==> config.mk <==
export PLATFORM = ihp-sg13g2
export DESIGN_NAME = instr_fetch_ctrl_flat
export DESIGN_NICKNAME = d
export VERILOG_FILES = /design/src/rtl/instr_fetch_ctrl_pkg.sv /design/src/rtl/instr_fetch_ctrl_if.sv /design/src/rtl/instr_fetch_ctrl.sv /design/src/flat_wrapper.sv
export SDC_FILE = /design/constraint.sdc
export NUM_CORES = 1
export LEC_CHECK = 0
export BUFFER_PORTS_ARGS = -buffer_cell sg13g2_buf_2
export CORE_MARGIN = 20
export CORE_UTILIZATION = 45
export DETAILED_ROUTE_END_ITERATION = 16
export PLACE_DENSITY = 0.7
export SYNTH_ARGS = -nofsm -noshare
export SYNTH_HDL_FRONTEND = slang
export SYNTH_SLANG_ARGS = --single-unit
==> constraint.sdc <==
create_clock -name clk -period 1.82 [get_ports clk]
set_input_delay 0.091 -clock clk [delete_from_list [all_inputs] [get_ports clk]]
set_output_delay 0.091 -clock clk [all_outputs]
set_load 0.005 [all_outputs]
==> src/rtl/instr_fetch_ctrl_pkg.sv <==
// Shared types and constants for the instruction fetch sequencer.
// Instructions are fixed three-byte records: opcode, operand1, operand2.
package fetch_pkg;

    localparam int          INSTR_BYTES = 3;
    localparam logic [7:0]  HALT_OPCODE = 8'hFF;
    localparam logic [15:0] RESET_PC    = 16'h0000;

    typedef enum logic [2:0] {
        ST_IDLE   = 3'd0,
        ST_FETCH0 = 3'd1,
        ST_FETCH1 = 3'd2,
        ST_FETCH2 = 3'd3,
        ST_HOLD   = 3'd4,
        ST_HALT   = 3'd5,
        ST_CLEAR  = 3'd6
    } fetch_state_t;

endpackage

==> src/rtl/instr_fetch_ctrl_if.sv <==
// Control, program-RAM and decode-side signals of the fetch sequencer.
// master = the sequencer itself, slave = RAM/decode/control environment.
interface instr_fetch_ctrl_if #(
    parameter int ADDR_W = 16,
    parameter int DATA_W = 8
);
    logic              start;
    logic              clear_req;
    logic              jump_valid;
    logic [ADDR_W-1:0] jump_addr;

    logic [ADDR_W-1:0] mem_address;
    logic              mem_clear;
    logic [DATA_W-1:0] mem_datain;

    logic              instr_valid;
    logic              instr_ready;
    logic [DATA_W-1:0] instr_opcode;
    logic [DATA_W-1:0] instr_op1;
    logic [DATA_W-1:0] instr_op2;
    logic [ADDR_W-1:0] instr_pc;

    logic              halted;
    logic              busy;

    modport master (
        input  start, clear_req, jump_valid, jump_addr,
        input  mem_datain, instr_ready,
        output mem_address, mem_clear,
        output instr_valid, instr_opcode, instr_op1, instr_op2, instr_pc,
        output halted, busy
    );

    modport slave (
        output start, clear_req, jump_valid, jump_addr,
        output mem_datain, instr_ready,
        input  mem_address, mem_clear,
        input  instr_valid, instr_opcode, instr_op1, instr_op2, instr_pc,
        input  halted, busy
    );

endinterface

==> src/rtl/instr_fetch_ctrl.sv <==
// Fetches 3-byte instructions from a combinational-read RAM, one byte per cycle.
// Latency: start edge + 3 cycles to instr_valid; holds payload until instr_ready.
module instr_fetch_ctrl #(
    parameter int                ADDR_W      = 16,
    parameter int                DATA_W      = 8,
    parameter logic [ADDR_W-1:0] RESET_PC    = fetch_pkg::RESET_PC,
    parameter logic [DATA_W-1:0] HALT_OPCODE = fetch_pkg::HALT_OPCODE
) (
    input  logic               clk,
    input  logic               reset,
    instr_fetch_ctrl_if.master bus
);
    import fetch_pkg::*;

    fetch_state_t      state;
    fetch_state_t      state_nxt;
    logic [ADDR_W-1:0] pc;
    logic [ADDR_W-1:0] pc_nxt;

    logic [DATA_W-1:0] opcode_q;
    logic [DATA_W-1:0] op1_q;
    logic [DATA_W-1:0] op2_q;
    logic [ADDR_W-1:0] instr_pc_q;
    logic              valid_q;
    logic              halted_q;

    logic              handshake;
    logic              is_halt;
    logic              in_fetch;
    logic              fetch_keep;
    logic [ADDR_W-1:0] pc_step;

    assign handshake  = valid_q & bus.instr_ready;
    assign is_halt    = (bus.mem_datain == HALT_OPCODE);
    assign in_fetch   = (state == ST_FETCH0) || (state == ST_FETCH1) ||
                        (state == ST_FETCH2);
    // A jump during any fetch byte discards the partial instruction.
    assign fetch_keep = in_fetch && !bus.jump_valid;
    assign pc_step    = pc + ADDR_W'(INSTR_BYTES);

    always_comb begin
        state_nxt = state;
        pc_nxt    = pc;
        case (state)
            ST_IDLE: begin
                if (bus.jump_valid) begin
                    pc_nxt = bus.jump_addr;
                end
                if (bus.clear_req) begin
                    state_nxt = ST_CLEAR;
                end else if (bus.start) begin
                    state_nxt = ST_FETCH0;
                end
            end
            ST_FETCH0: begin
                if (bus.jump_valid) begin
                    pc_nxt    = bus.jump_addr;
                    state_nxt = ST_FETCH0;
                end else if (is_halt) begin
                    state_nxt = ST_HALT;
                end else begin
                    state_nxt = ST_FETCH1;
                end
            end
            ST_FETCH1: begin
                if (bus.jump_valid) begin
                    pc_nxt    = bus.jump_addr;
                    state_nxt = ST_FETCH0;
                end else begin
                    state_nxt = ST_FETCH2;
                end
            end
            ST_FETCH2: begin
                if (bus.jump_valid) begin
                    pc_nxt    = bus.jump_addr;
                    state_nxt = ST_FETCH0;
                end else begin
                    state_nxt = ST_HOLD;
                end
            end
            ST_HOLD: begin
                // Jump requests only count when they coincide with acceptance.
                if (handshake) begin
                    pc_nxt    = bus.jump_valid ? bus.jump_addr : pc_step;
                    state_nxt = ST_FETCH0;
                end
            end
            ST_HALT: begin
                if (bus.clear_req) begin
                    state_nxt = ST_CLEAR;
                end
            end
            ST_CLEAR: begin
                pc_nxt    = RESET_PC;
                state_nxt = ST_IDLE;
            end
            default: begin
                pc_nxt    = RESET_PC;
                state_nxt = ST_IDLE;
            end
        endcase
    end

    always_ff @(posedge clk or posedge reset) begin
        if (reset) begin
            state <= ST_IDLE;
            pc    <= RESET_PC;
        end else begin
            state <= state_nxt;
            pc    <= pc_nxt;
        end
    end

    always_ff @(posedge clk or posedge reset) begin
        if (reset) begin
            opcode_q   <= '0;
            op1_q      <= '0;
            op2_q      <= '0;
            instr_pc_q <= '0;
        end else if (fetch_keep) begin
            case (state)
                ST_FETCH0: begin
                    opcode_q   <= bus.mem_datain;
                    instr_pc_q <= pc;
                end
                ST_FETCH1: op1_q <= bus.mem_datain;
                ST_FETCH2: op2_q <= bus.mem_datain;
                default:   opcode_q <= opcode_q;
            endcase
        end
    end

    always_ff @(posedge clk or posedge reset) begin
        if (reset) begin
            valid_q <= 1'b0;
        end else if (fetch_keep && (state == ST_FETCH2)) begin
            valid_q <= 1'b1;
        end else if (handshake) begin
            valid_q <= 1'b0;
        end
    end

    always_ff @(posedge clk or posedge reset) begin
        if (reset) begin
            halted_q <= 1'b0;
        end else if (fetch_keep && (state == ST_FETCH0) && is_halt) begin
            halted_q <= 1'b1;
        end else if (state == ST_CLEAR) begin
            halted_q <= 1'b0;
        end
    end

    always_comb begin
        bus.mem_address = pc;
        case (state)
            ST_FETCH1: bus.mem_address = pc + ADDR_W'(1);
            ST_FETCH2: bus.mem_address = pc + ADDR_W'(2);
            default:   bus.mem_address = pc;
        endcase
    end

    assign bus.mem_clear    = (state == ST_CLEAR);
    assign bus.instr_valid  = valid_q;
    assign bus.instr_opcode = opcode_q;
    assign bus.instr_op1    = op1_q;
    assign bus.instr_op2    = op2_q;
    assign bus.instr_pc     = instr_pc_q;
    assign bus.halted       = halted_q;
    assign bus.busy         = in_fetch || (state == ST_HOLD);

endmodule

==> src/flat_wrapper.sv <==
// flat-port wrapper written by rule: the top's interface ports become plain ports
module instr_fetch_ctrl_flat import fetch_pkg::*;
#(
    parameter int                ADDR_W      = 16,
    parameter int                DATA_W      = 8,
    parameter logic [ADDR_W-1:0] RESET_PC    = fetch_pkg::RESET_PC,
    parameter logic [DATA_W-1:0] HALT_OPCODE = fetch_pkg::HALT_OPCODE
)
  (clk, reset, bus_start, bus_clear_req, bus_jump_valid, bus_jump_addr, bus_mem_datain, bus_instr_ready, bus_mem_address, bus_mem_clear, bus_instr_valid, bus_instr_opcode, bus_instr_op1, bus_instr_op2, bus_instr_pc, bus_halted, bus_busy);
  instr_fetch_ctrl_if #(.ADDR_W(ADDR_W), .DATA_W(DATA_W)) bus_i ();
  input  logic clk;
  input  logic reset;
  input wire logic [$bits(bus_i.start)-1:0] bus_start;
  input wire logic [$bits(bus_i.clear_req)-1:0] bus_clear_req;
  input wire logic [$bits(bus_i.jump_valid)-1:0] bus_jump_valid;
  input wire logic [$bits(bus_i.jump_addr)-1:0] bus_jump_addr;
  input wire logic [$bits(bus_i.mem_datain)-1:0] bus_mem_datain;
  input wire logic [$bits(bus_i.instr_ready)-1:0] bus_instr_ready;
  output wire logic [$bits(bus_i.mem_address)-1:0] bus_mem_address;
  output wire logic [$bits(bus_i.mem_clear)-1:0] bus_mem_clear;
  output wire logic [$bits(bus_i.instr_valid)-1:0] bus_instr_valid;
  output wire logic [$bits(bus_i.instr_opcode)-1:0] bus_instr_opcode;
  output wire logic [$bits(bus_i.instr_op1)-1:0] bus_instr_op1;
  output wire logic [$bits(bus_i.instr_op2)-1:0] bus_instr_op2;
  output wire logic [$bits(bus_i.instr_pc)-1:0] bus_instr_pc;
  output wire logic [$bits(bus_i.halted)-1:0] bus_halted;
  output wire logic [$bits(bus_i.busy)-1:0] bus_busy;
  assign bus_i.start = bus_start;
  assign bus_i.clear_req = bus_clear_req;
  assign bus_i.jump_valid = bus_jump_valid;
  assign bus_i.jump_addr = bus_jump_addr;
  assign bus_i.mem_datain = bus_mem_datain;
  assign bus_i.instr_ready = bus_instr_ready;
  assign bus_mem_address = bus_i.mem_address;
  assign bus_mem_clear = bus_i.mem_clear;
  assign bus_instr_valid = bus_i.instr_valid;
  assign bus_instr_opcode = bus_i.instr_opcode;
  assign bus_instr_op1 = bus_i.instr_op1;
  assign bus_instr_op2 = bus_i.instr_op2;
  assign bus_instr_pc = bus_i.instr_pc;
  assign bus_halted = bus_i.halted;
  assign bus_busy = bus_i.busy;
  instr_fetch_ctrl #(.ADDR_W(ADDR_W), .DATA_W(DATA_W), .RESET_PC(RESET_PC), .HALT_OPCODE(HALT_OPCODE)) u_core (.clk(clk), .reset(reset), .bus(bus_i));
endmodule
# Word level (Yosys, flattened, before mapping)
# Cells that the tools add are included.
[classes]
n_bitwise = 2
n_shift = 0
reduce_logical = 17
eq_ne = 11
magnitude_cmp = 0
add_sub_neg = 3
muxes = 18
n_div = 0
multipliers = 0
[ops]
columns = ["cell", "n"]
rows = [
  ["two-way mux 16 bit", 3],
  ["one-hot mux 16 bit (3 select lines)", 1],
  ["adder 16 x 2 -> 16 bit, second input constant", 2],
  ["one-hot mux 16 bit (2 select lines)", 1],
  ["two-way mux 3 bit", 7],
  ["one-hot mux 3 bit (6 select lines)", 1],
  ["adder 16 x 1 -> 16 bit, second input constant", 1],
  ["equality test 3 bit, second input constant", 3],
  ["equality test 8 bit, second input constant", 1],
  ["equality test 3 x 2 -> 1 bit, second input constant", 2],
  ["AND reduction 2 bit", 3],
  ["AND reduction 3 bit", 2],
  ["logical AND 1 bit", 4],
  ["two-way mux 1 bit", 4],
  ["!= test 2 x 1 -> 1 bit, second input constant", 2],
  ["nonzero test 2 bit", 2],
  ["OR reduction 4 bit", 1],
  ["equality test 3 x 1 -> 1 bit, second input constant", 1],
  ["zero test 3 bit", 1],
  ["logical OR 1 bit", 3],
  ["!= test 3 bit, second input constant", 1],
  ["two-way mux 2 bit", 1],
  ["!= test 2 bit, second input constant", 1],
  ["bitwise AND 1 bit", 1],
  ["2 further kinds", 2],
]
[word_totals]
rom_bits = 0
latch_bits = 0
memories = 0
register_bits = 61
ramBits = 0

# Logic depth before layout (Yosys ltp)
# Gate-level depths: netlist (run 1).
[logic_depth]
word_depth = 7
mapped_depth = 8
mapped_depth_nobuf = 5

# Worst setup path before layout (run 1)
# Ideal clock, no wire load.
[synth_timing]
kind = "register to register"
startpoint = "register u_core.pc[5]"
endpoint = "register u_core.pc[12]"
n_path_buf = 0
setup_ns = 0.122
stages_incl_launch_ff = 6
arrival_time_ns = 1.057
slack_ns = 0.641
t_required_ns = 1.698
path_cell_list = "dfrbpq_1 > nand3_1 > nor4_2 > a21o_1 > nand3_1 > mux2_1"
[synth_between]
elab_chain_cells = 4
[synth_rtl]
columns = ["element", "line_no", "source"]
rows = [
  ["start, declared", "instr_fetch_ctrl.sv:17", "logic [ADDR_W-1:0] pc;"],
  ["start signal, assigned", "instr_fetch_ctrl.sv:110", "pc <= pc_nxt;"],
  ["adder 16 x 2 -> 16 bit", "instr_fetch_ctrl.sv:39", "assign pc_step = pc + ADDR_W'(INSTR_BYTES);"],
  ["two-way mux 16 bit", "instr_fetch_ctrl.sv:84", "pc_nxt = bus.jump_valid ? bus.jump_addr : pc_step;"],
  ["two-way mux 16 bit", "instr_fetch_ctrl.sv:83", "if (handshake) begin"],
  ["one-hot mux 16 bit (3 select lines)", "instr_fetch_ctrl.sv:44", "case (state)"],
]
# No other way between the ends. The select of a mux whose other input is x is not followed.
# A chain may end at the register's enable or synchronous reset.

# Worst setup path after layout (run 1)
[layout_timing]
startpoint = "register u_core.pc[5]"
endpoint = "output bus_mem_address[15]"
[layout_between]
elab_chain_cells = 2
elab_cells_between_ends = 3
[layout_rtl]
columns = ["element", "line_no", "source"]
rows = [
  ["adder 16 x 2 -> 16 bit / adder 16 x 1 -> 16 bit (equally long branches)", "instr_fetch_ctrl.sv:157, instr_fetch_ctrl.sv:156", ""],
  ["one-hot mux 16 bit (2 select lines) *", "instr_fetch_ctrl.sv:155", "case (state)"],
  ["end, declared", "flat_wrapper.sv:19", "output wire logic [$bits(bus_i.mem_address)-1:0] bus_mem_address;"],
]
# Mark *: on every way between the ends. The rest lies on a longest branch, timed or not.

==> flow_summary.ini, run 1 <==
[timing]
grt_setup_unrepaired = no
tightest_slew_ns = 0.421
period_share_pct = 92.8
drv_fanout = 1
slew_headroom_pct = 83.2
setup_violations = 0
fmax_mhz = 592
worst_slack_ns = 0.130
setup_tns_ns = 0
fin_skew_ns = 0.00334
maxSlewViolCount = 0
fin_crit_ns = 1.69
finalHoldViolations = 0

[clock_tree]
cts_root_buf = buf_4
numCtsBuffers = 17
numClockSinks = 61
cts.clk_slew.worst_paths_ns = 0.03
htreeDepth = 4
clk_latency_ns = 0.33
clockBufferDepth = 2
cts_tree = done

[worst_setup_path]
crit_top_cell = nand3_1
cp_top_family = simple AND/OR/NAND/NOR gates
worstRegToRegCells = 5
slowest_stage = nor4_2
cp.arrival_ns = 1.60
critPathLaunch = u_core.pc[5]$_DFFE_PP0P_
crit_path_end = bus_mem_address[15]
start_kind = flip-flop
r2r_setup_slack_ns = 0.32
r2r-end = u_core.pc[12]$_DFFE_PP0P_
path_class = flip-flop to primary output
slowest_delay_ns = 0.33
end_kind = primary output
cp_max_fo = 7
critPathRequiredTime_ns = 1.73
path_cells = nand3_1 > nor4_2 > nand3_1 > xnor2_1 > buf_2
path_depth = 5
cp_num_buf_inv = 1
rr_startpoint = u_core.pc[5]$_DFFE_PP0P_

[floorplanning]
coreArea_sq_mm = 0.0118
die_area_sq_mm = 0.0232
tap_cells = 0
row_count = 28
io_pins = 90
die_h_microns = 152
start_util_pct = 47.9
die_x_microns = 152

[logic_synthesis]
syn_avg_cell_area_sq_um = 18.1
synth_top_cell_by_area = dfrbpq_1
synth_common_cells = 61 x dfrbpq_1, 36 x mux2_1, 34 x o21ai_1
yosys_warnings = 1
yosys_register_bits = 61
netlist_area_sq_mm = 0.00567
synth_area_leaders = dfrbpq_1 53%, mux2_1 12%, o21ai_1 5.4%, xnor2_1 4.1%, nand3_1 3.5%
yosysMostFrequentCell = dfrbpq_1
synth_flop_cell = dfrbpq_1
synth_cells = 314
yosysTopAreaCellShare_pct = 52.7
syn-num-nets = 344
yosysSeqAreaShare_pct = 52.7
post_synth_num_cell_types = 29

[routing]
via_count = 2737
firstDrtPassIters = 4
postRouteWirelength_mm = 12.7
vias_per_cell = 5.98
ant_nets = 0
drc_errors = 0
drt-wirelength-per-cell_microns = 27.6
drtIter0Drc = 125

[run_status]
status = complete, but fails checks
violations = max-fanout violations

[global_routing]
grtUsageTotal_pct = 7.54
grt_pass1_vias = 2938
antenna_found_initial = 0
grt_overflow_total = 0
grt_pass1_wl_mm = 19.7
grt_max_degree = 17

[place]
hpwl_mm = 9.91
dpl_cell_area_sq_mm = 0.00654
dpl_worst_slack_ns = 0.286
port_buffers = 89
routabilityCongestion = 0.549

[final_layout]
fin_nets = 487
fin_util_pct = 62.1
area_growth_pct = 29.5
drive_gt1_share_pct = 24.7
final_area_sq_mm = 0.00735
antenna-diode-count = 0

[pwr]
p_per_area_mw_per_mm2 = 789
ir_worst_vdd_mv = 20.4
power_mw = 5.80
p_leak_nw = 331

[worst_hold_path]
hp-class = primary input to flip-flop

[run]
cap_viol_max_count = 0
power by group:
| part | internal [mW] | switching [mW] |
|---|---|---|
| clock network | 0.665 | 0.378 |
| registers | 2.69 | 0.312 |
| logic | 0.922 | 0.835 |
stage by stage:
step           hold WS (ns)  std cells
4_1_cts              0.0152        456
3_5_place_dp          0.241        414
5_1_grt              0.0236        458
3_3_place_gp          0.233        414
2_1_floorplan         0.165        314
6_report             0.0228        458
placed cells by master, fill, tap and decap left out, types with 6 or more instances in the layout:
cell and count:
buf_2 90, dfrbpq_1 61, mux2_1 36, o21ai_1 34
buf_1 29, nand2_1 25, nand3_1 22, dlygate4sd3_1 22
nor2_1 16, xnor2_1 16, buf_8 16, inv_1 15
a21oi_1 15, a22oi_1 10, and2_1 8, nor3_1 6
nand2b_1 6, nand4_1 6
worst min-delay path, delay by kind of cell:
| kind | cells | cell delay [ns] |
|---|---|---|
| compound gates | 2 | 0.15 |
| buf+inv | 1 | 0.06 |
cell type report:
cell class,count,area [sq um]
inverter,12,65.3
timing repair buffer,142,1400
fill,618,4490
multi-input combinational,223,2490
clock buffer,17,392
sequential,61,2990
clock inverter,3,16.3
sequential cells by signal (all words and copies together), names as in the netlist:
signal and count:
u_core.bus.halted 1, u_core.bus.instr_op1 8, u_core.bus.instr_op2 8, u_core.bus.instr_opcode 8, u_core.bus.instr_pc 16, u_core.bus.instr_valid 1
u_core.pc 16, u_core.state 3
layer usage:
layer / track usage [%] / wire length [microns]
Metal5: 0 / 0
Metal2: 18.9 / 6960
Metal4: 0 / 121
Metal3: 12.1 / 5580
worst min-delay path by stage:
| stage | depth (start not counted) | from | end | slack, ns |
|---|---|---|---|---|
| after detailed placement | 2 | bus_instr_ready | u_core.bus.instr_valid$_DFFE_PP0P_ | 0.24 |
| after global routing | 3 | bus_jump_addr[3] | u_core.pc[3]$_DFFE_PP0P_ | 0.02 |
| after CTS | 3 | bus_jump_addr[3] | u_core.pc[3]$_DFFE_PP0P_ | 0.02 |
| after floorplan | 1 | bus_instr_ready | u_core.bus.instr_valid$_DFFE_PP0P_ | 0.16 |
| final | 3 | bus_jump_addr[3] | u_core.pc[3]$_DFFE_PP0P_ | 0.02 |
| after global placement | 2 | bus_instr_ready | u_core.bus.instr_valid$_DFFE_PP0P_ | 0.23 |
timing repair:
action                     CTS  global route
gates resized for setup      2             0
hold buffers                22             0
pin swaps                    0             1
setup endpoints to repair    3             3
setup buffers                0             2
hold endpoints to repair    38             0
logic make-up (layout without fill, tap and decap cells):
| logic type | after synthesis | in the layout | share of synthesized area, % |
|---|---|---|---|
| AO/OA/AOI/OAI | 63 | 63 | 10.7 |
| XOR/XNOR | 17 | 17 | 4.35 |
| buffers and inverters | 30 | 174 | 3.84 |
| flip-flops | 61 | 61 | 52.7 |
| multiplexers | 37 | 37 | 11.9 |
| AND/OR/NAND/NOR | 106 | 106 | 16.6 |
Power figures use the tool's default switching activity.
==> run 2, diff against run 1 <==
Settings changed: CORE_UTILIZATION 45 to 35, PLACE_DENSITY 0.7 to default.
==> flow_summary.ini, run 2 (synthesis results as in run 1) <==
[timing]
period_share_pct = 93.4
fmax_mhz = 588
slew_headroom_pct = 86.6
tightest_slew_ns = 0.337
worst_slack_ns = 0.120
finalHoldViolations = 0
timing.hold.ws_ns = 0.0830
setup_tns_ns = 0
maxSlewViolCount = 0
fin_skew_ns = 0.00197
fin_crit_ns = 1.70
drv_fanout = 1
setup_violations = 0
grt_setup_unrepaired = yes

[worst_setup_path]
critPathLaunch = u_core.state[1]$_DFFE_PP0P_
path_class = flip-flop to primary output
r2r_setup_slack_ns = 0.39
cp_top_family = simple AND/OR/NAND/NOR gates
path_cells = nor2b_1 > nand3_1 > nor4_2 > nand3_1 > xnor2_1 > buf_2
start_kind = flip-flop
path_depth = 6
cp_num_buf_inv = 1
critPathRequiredTime_ns = 1.73
end_kind = primary output
worstRegToRegCells = 5
slowest_stage = nor4_2
rr_startpoint = u_core.pc[5]$_DFFE_PP0P_
r2r-end = u_core.pc[12]$_DFFE_PP0P_
crit_path_end = bus_mem_address[15]
crit_top_cell = nand3_1
cp.arrival_ns = 1.61
slowest_delay_ns = 0.30
cp_max_fo = 5

[global_routing]
grtUsageTotal_pct = 6.40
antenna_found_initial = 0
grt_max_degree = 17
grt_overflow_total = 0
grt_pass1_wl_mm = 19.8
grt_pass1_vias = 2875

[final_layout]
fin_nets = 487
instances_no_fill = 458
antenna-diode-count = 0
drive_gt1_share_pct = 25.1
area_growth_pct = 29.6
layout_commonest_cell = buf_2
mostFrequentLayoutCells = 93 x buf_2, 61 x dfrbpq_1, 36 x mux2_1

[floorplanning]
tap_cells = 0
io_pins = 90
die_x_microns = 167
coreArea_sq_mm = 0.0153
row_count = 32
start_util_pct = 37.0
die_area_sq_mm = 0.0280
die_h_microns = 167

[clock_tree]
clk_latency_ns = 0.33
cts_tree = done
numClockSinks = 61
postCtsSetupRepairBufs = 0
htreeDepth = 4
clockBufferDepth = 2
cts.clk_slew.worst_paths_ns = 0.03
cts_root_buf = buf_4
numCtsBuffers = 17

[routing]
via_count = 2749
drc_errors = 0
drt-wirelength-per-cell_microns = 28.6
postRouteWirelength_mm = 13.1
ant_nets = 0
firstDrtPassIters = 4
drtIter0Drc = 161
vias_per_cell = 6.00

[place]
routabilityCongestion = 0.496
dp.cells = 415
dpl_worst_slack_ns = 0.307
hpwl_mm = 10.3
port_buffers = 89

[worst_hold_path]
hold-path-cell-count = 4
hp-class = primary input to flip-flop

[pwr]
ir_worst_vdd_mv = 12.7
p_per_area_mw_per_mm2 = 790
power_mw = 5.81
p_leak_nw = 549

[run_status]
status = complete, but fails checks
violations = max-fanout violations

[run]
cap_viol_max_count = 0
-- run 2: worst min path at each step --
stage / startpoint / endpoint / slack (ns)
finish: bus_start / u_core.state[1]$_DFFE_PP0P_ / 0.08
global route: bus_start / u_core.state[1]$_DFFE_PP0P_ / 0.08
CTS: bus_start / u_core.state[1]$_DFFE_PP0P_ / 0.07
detailed placement: bus_instr_ready / u_core.bus.instr_valid$_DFFE_PP0P_ / 0.24
global placement: bus_instr_ready / u_core.bus.instr_valid$_DFFE_PP0P_ / 0.23
floorplan: bus_instr_ready / u_core.bus.instr_valid$_DFFE_PP0P_ / 0.16
-- run 2: repair_timing --
item / CTS / global route
pin swaps: 0 / 1
resized for setup: 1 / 1
hold endpoints to repair: 39 / 0
endpoints found under the setup margin: 4 / 4
hold buffers: 23 / 0
-- run 2: per-layer routing --
| metal | vias up | global-route usage [%] | wire, microns |
|---|---|---|---|
| Metal4 | 2 | 0.208 | 401 |
| Metal1 | 1442 | - | - |
| Metal5 | - | 0 | 18 |
| Metal2 | 1246 | 16.7 | 7190 |
| Metal3 | 59 | 9.51 | 5500 |
-- run 2: worst min-delay path: stages --
cell	delay, ns
buf_2	0.06
or4_1	0.07
a21oi_1	0.08
nor2b_1	0.05
-- run 2: where the power goes --
part           switching [mW]  internal [mW]
combinational           0.844          0.921
clock                   0.377          0.666
sequential              0.315           2.69
-- run 2: area by class of cell --
class / count / area [sq um]
Clock buffer: 17 / 392
Sequential cell: 61 / 2990
Clock inverter: 3 / 16.3
Timing Repair Buffer: 142 / 1410
Inverter: 12 / 65.3
Multi-Input combinational cell: 223 / 2490
Fill cell: 897 / 7970
-- run 2: per-stage QoR --
stage / util (%) / area [sq um]
2_1_floorplan: - / 5670
3_3_place_gp: 42.8 / 6550
3_5_place_dp: 42.8 / 6550
4_1_cts: 47.9 / 7350
5_1_grt: 48.0 / 7360
6_report: 48.0 / 7360
